--- src/rtl/alert_arbiter.sv ---
// Round-robin arbiter that shares one alert path between NUM_CH detector channels.
// Optional macro ALERT_ARB_OVERFLOW_EN adds a per-channel overflow output.
module alert_arbiter #(
    parameter int unsigned NUM_CH   = 4,
    parameter int unsigned CHAN_W   = 2,
    parameter int unsigned COOLDOWN = 3,
    parameter int unsigned CNT_W    = 4
) (
    input  logic              clk,
    input  logic              reset,
    input  logic [NUM_CH-1:0] alert_in,
    input  logic              out_ready,
    output logic              out_valid,
    output logic [CHAN_W-1:0] out_chan,
    output logic [NUM_CH-1:0] pending,
    output logic              busy
`ifdef ALERT_ARB_OVERFLOW_EN
    ,
    output logic [NUM_CH-1:0] overflow
`endif
);

    typedef enum logic [1:0] {StIdle, StOffer, StCool} state_e;

    state_e            state_q, state_d;
    logic [NUM_CH-1:0] prev_q, pend_q, pend_d, rise, clr;
    logic [CHAN_W-1:0] chan_q, chan_d, last_q, last_d;
    logic [CHAN_W-1:0] pick, cand;
    logic [CNT_W-1:0]  cnt_q, cnt_d;
    logic              accept, found;

    assign rise   = alert_in & ~prev_q;
    assign accept = (state_q == StOffer) && out_ready;
    assign clr    = accept ? (NUM_CH'(1) << chan_q) : '0;
    // A fresh edge on the channel being cleared keeps it pending.
    assign pend_d = (pend_q & ~clr) | rise;

    // Search starts just after the last grant so it becomes lowest priority.
    always_comb begin
        pick  = '0;
        cand  = '0;
        found = 1'b0;
        for (int unsigned i = 1; i <= NUM_CH; i++) begin
            cand = CHAN_W'((32'(last_q) + i) % NUM_CH);
            if (!found && pend_q[cand]) begin
                pick  = cand;
                found = 1'b1;
            end
        end
    end

    always_comb begin
        state_d = state_q;
        chan_d  = chan_q;
        last_d  = last_q;
        cnt_d   = cnt_q;
        unique case (state_q)
            StIdle: begin
                if (found) begin
                    chan_d  = pick;
                    last_d  = pick;
                    state_d = StOffer;
                end
            end
            StOffer: begin
                if (out_ready) begin
                    if (COOLDOWN == 0) begin
                        state_d = StIdle;
                    end else begin
                        state_d = StCool;
                        cnt_d   = CNT_W'(COOLDOWN);
                    end
                end
            end
            StCool: begin
                cnt_d = cnt_q - CNT_W'(1);
                if (cnt_q == CNT_W'(1)) state_d = StIdle;
            end
            default: state_d = StIdle;
        endcase
    end

    always_ff @(posedge clk or posedge reset) begin
        if (reset) begin
            state_q <= StIdle;
            prev_q  <= '0;
            pend_q  <= '0;
            chan_q  <= '0;
            last_q  <= CHAN_W'(NUM_CH - 1);
            cnt_q   <= '0;
        end else begin
            state_q <= state_d;
            prev_q  <= alert_in;
            pend_q  <= pend_d;
            chan_q  <= chan_d;
            last_q  <= last_d;
            cnt_q   <= cnt_d;
        end
    end

    assign out_valid = (state_q == StOffer);
    assign out_chan  = chan_q;
    assign pending   = pend_q;
    assign busy      = (state_q != StIdle);

`ifdef ALERT_ARB_OVERFLOW_EN
    logic [NUM_CH-1:0] ovf_q, ovf_d;

    // An edge on an already-pending channel is lost unless that channel is being cleared.
    assign ovf_d = (ovf_q | (rise & pend_q)) & ~clr;

    always_ff @(posedge clk or posedge reset) begin
        if (reset) ovf_q <= '0;
        else       ovf_q <= ovf_d;
    end

    assign overflow = ovf_q;
`endif

endmodule

--- config.mk ---
export PLATFORM = ihp-sg13g2
export DESIGN_NAME = alert_arbiter
export DESIGN_NICKNAME = d
export VERILOG_FILES = /design/src/rtl/alert_arbiter.sv
export SDC_FILE = /design/constraint.sdc
export NUM_CORES = 1
export LEC_CHECK = 0
export BUFFER_PORTS_ARGS = -buffer_cell sg13g2_buf_2
export CAP_MARGIN = 20
export CORE_MARGIN = 25
export CORE_UTILIZATION = 35
export DETAILED_ROUTE_END_ITERATION = 7
export GPL_TIMING_DRIVEN = 0
export PLACE_DENSITY = 0.62
export SLEW_MARGIN = 20
export SYNTH_ARGS = -nofsm -noshare
export SYNTH_HDL_FRONTEND = slang
export SYNTH_SLANG_ARGS = --single-unit
--- constraint.sdc ---
create_clock -name clk -period 1.72 [get_ports clk]
set_clock_uncertainty 0.2 [all_clocks]
set_input_delay 0.516 -clock clk [delete_from_list [all_inputs] [get_ports clk]]
set_output_delay 0.516 -clock clk [all_outputs]
set_load 0.02 [all_outputs]
==> results.sh <==
export IMPL_cts_inserted_buffers=5
export IMPL_min_to="pending[1]"
export IMPL_drt_drc_violations_left=0
export IMPL_cp_data_required_time_ns=1.00
export IMPL_crit_arrival_ns=0.73
export IMPL_cap_violations=0
export IMPL_metal3_length_um=1100
export IMPL_root_buffer="sg13g2_buf_2"
export IMPL_io_pins=15
export IMPL_initialDrtViolationCount=26
export IMPL_vdd_ir_drop_worst_uv=7060
export IMPL_antennaDiodeCount=0
export IMPL_maxSlewViolCount=0
export IMPL_clkLatencyLatePin_ns=0.19
export IMPL_most_common_library_cell_in_the_layout_ignoring_fill_and_taps="sg13g2_buf_2"
export IMPL_critical_path_max_stage_delay_ns=0.23
export IMPL_die_width_um=115
export IMPL_htree_num_levels=2
export IMPL_syn_avg_cell_area_um2=18.1
export IMPL_clock_fmax_ghz=0.693
export IMPL_final_cell_mix="sg13g2_buf_2, sg13g2_dfrbpq_1, sg13g2_inv_1"
export IMPL_die_height_um=115
export IMPL_crit_path_end_kind="output port"
export IMPL_netlist_area_mm2=0.00146
export IMPL_drt_first_pass_iters=3
export IMPL_die_area_mm2=0.0132
export IMPL_synth_main_ff_cell="sg13g2_dfrbpq_1"
export IMPL_category_of_cells_accounting_for_the_largest_share_of_critical_path_delay="flip-flops"
export IMPL_timing_final_crit_period_ns=1.44
export IMPL_detail_route_wirelength_metal2_um=1370
export IMPL_number_of_buffer_and_inverter_instances_along_the_worst_setup_path=1
export IMPL_post_drt_via_cell_ratio=5.89
export IMPL_cts_repair_resize_count=0
export IMPL_n_tap_cell=0
export IMPL_cts_sinks=18
export IMPL_pins_over_their_fanout_limit=0
export IMPL_ctsLongestPathBuffers=2
export IMPL_static_leakage_power_uw=0.144
export IMPL_syn2layout_area_growth_pct=13.5
export IMPL_yosysSeqAreaShare_pct=60.2
export IMPL_reg2reg_slack_ns=0.64
export IMPL_grt_antenna_before_repair=0
export IMPL_dpl_hpwl_um=1900
export IMPL_drt_wirelength_per_cell_um=23.8
export IMPL_first_pass_grt_wire_length_um=3950
export IMPL_timing_rr_start="state_q[0]"
export IMPL_worst_r2r_endpoint="cnt_q[1]"
export IMPL_hold_class="register to register"
export IMPL_final_clock_period_utilization_by_the_worst_path_pct=83.9
export IMPL_wl_metal4_um=12
export IMPL_syn_num_nets=88
export IMPL_pwr_density_cell_mw_per_mm2=835
export IMPL_layout_cells_non_filler=104
export IMPL_synth_warnings=1
export IMPL_clock_transition_at_the_registers_of_the_reported_paths_ns=0.06
export IMPL_placement_rows=16
export IMPL_grt_overflow=0
export IMPL_grt_start_max_net_pins=9
export IMPL_final_layout_size_suffix_gt1_share_pct=22.1
export IMPL_startpoint_class_of_the_critical_path="register"
export IMPL_yosysUniqueCellTypes=21
export IMPL_cts_tree="done"
export IMPL_grt_setup_unrepaired="no"
export IMPL_initial_core_util_pct=37.9
export IMPL_floorplan_core_area_mm2=0.00386
export IMPL_crit_start="state_q[0]"
export IMPL_fin_nets=111
export IMPL_r2r_worst_path_cells=4
export IMPL_hold_viol=0
export IMPL_holdPathStages=2
export IMPL_worstMarginPinSlew_ns=0.286
export IMPL_drt_total_wl_um=2480
export IMPL_via_count_of_the_first_global_routing_pass=635
export IMPL_synth_instances=81
export IMPL_cp_slowest_cell="sg13g2_dfrbpq_1"
export IMPL_cts_setup_buffers=0
export IMPL_postCtsHoldBufs=0
export IMPL_postRouteAntennaNets=0
export IMPL_report_final_setup_viol=0
export IMPL_maxSlewHeadroom_pct=88.6
export IMPL_postSynthRegisterBits=18
export IMPL_placed_cells=97
export IMPL_critical_path_cell_by_cell="nor2b_1 -> buf_2"
export IMPL_gp_congestion=0.462
export IMPL_run_status="finished clean"
export IMPL_crit_path_max_fanout=6
export IMPL_hold_start="prev_q[1]"
export IMPL_route_vias_total=613
export IMPL_worst_setup_path_type="register to output port"
export IMPL_placement_io_buffers=14
export IMPL_tns_ns=0
export IMPL_grt_use_total_pct=2.87
==> report_power, final <==
part,internal (uW),switching (uW)
clock,61.2,88.5
combinational,173,208
sequential,752,104
total,987,401
==> logic make-up (layout without fill, tap and decap cells) <==
family / count (synthesis) / after routing / synth area share (%)
and+or+nand+nor: 32 / 32 / 20.2
muxes: 2 / 2 / 2.60
xor gates and xnor gates: 1 / 1 / 0.991
AOI/OAI and AO/OA: 18 / 18 / 12.3
buffers and inverters: 10 / 33 / 3.72
DFF: 18 / 18 / 60.2
==> cells in the mapped netlist (2+ instances only) <==
| library cell | count | area (um2) |
|---|---|---|
| sg13g2_a21oi_1 | 7 | 63.5 |
| sg13g2_inv_1 | 10 | 54.4 |
| sg13g2_dfrbpq_1 | 18 | 882 |
| sg13g2_nand2_1 | 7 | 50.8 |
| sg13g2_nor2_1 | 6 | 43.5 |
| sg13g2_nand2b_1 | 4 | 36.3 |
| sg13g2_nor2b_1 | 2 | 18.1 |
| sg13g2_nand3_1 | 2 | 18.1 |
| sg13g2_o21ai_1 | 6 | 54.4 |
| sg13g2_a21o_1 | 4 | 50.8 |
| sg13g2_nor3_1 | 4 | 36.3 |
| sg13g2_nand4_1 | 2 | 21.8 |
==> area by class of cell <==
cell class | instances | area (um2)
fillers | 239 | 2200
flip-flops and latches | 18 | 882
multi-input cells | 53 | 528
repair buffers | 16 | 142
inverters | 10 | 54.4
clock buffers | 5 | 45.4
clock inverters | 2 | 10.9
==> stage by stage <==
stage	setup slack [ns]	hold WS, ns	area, um2	power, uW	utilization (%)
6_report	0.277	0.108	1660	1390	43.0
5_1_grt	0.220	0.123	1660	1480	43.0
4_1_cts	0.263	0.107	1660	1400	43.0
3_5_place_dp	0.128	0.0911	1610	1250	41.6
3_3_place_gp	0.309	0.0926	1590	1240	41.2
2_1_floorplan	0.509	0.0772	1460	1110	-
==> state kept, by name (all words and copies together), names as in the netlist <==
name,cells
out_chan,2
prev_q,4
state_q,2
cnt_q,4
pending,4
last_q,2
==> metal layers <==
metal   vias up  track usage (%)  share of wire [%]
Metal3        6             4.43                 44
Metal1      335                -                  -
Metal5        -                0                  0
Metal2      272             7.39                 55
Metal4        0                0               0.48
==> worst max-delay path by stage <==
stage | endpoint | slack, ns | cells after the start
floorplan | cnt_q[0] | 0.51 | 1
global placement | pending[3] | 0.31 | 2
detailed placement | cnt_q[0] | 0.13 | 4
CTS | out_valid | 0.26 | 2
global route | out_valid | 0.22 | 2
finish | out_valid | 0.28 | 2
==> tightest hold or removal path, stage by stage (launching register included) <==
cell	delay [ns]
sg13g2_dfrbpq_1	0.18
sg13g2_nand2b_1	0.06
sg13g2_o21ai_1	0.04
No activity file was read; power rests on OpenSTA's default activity.
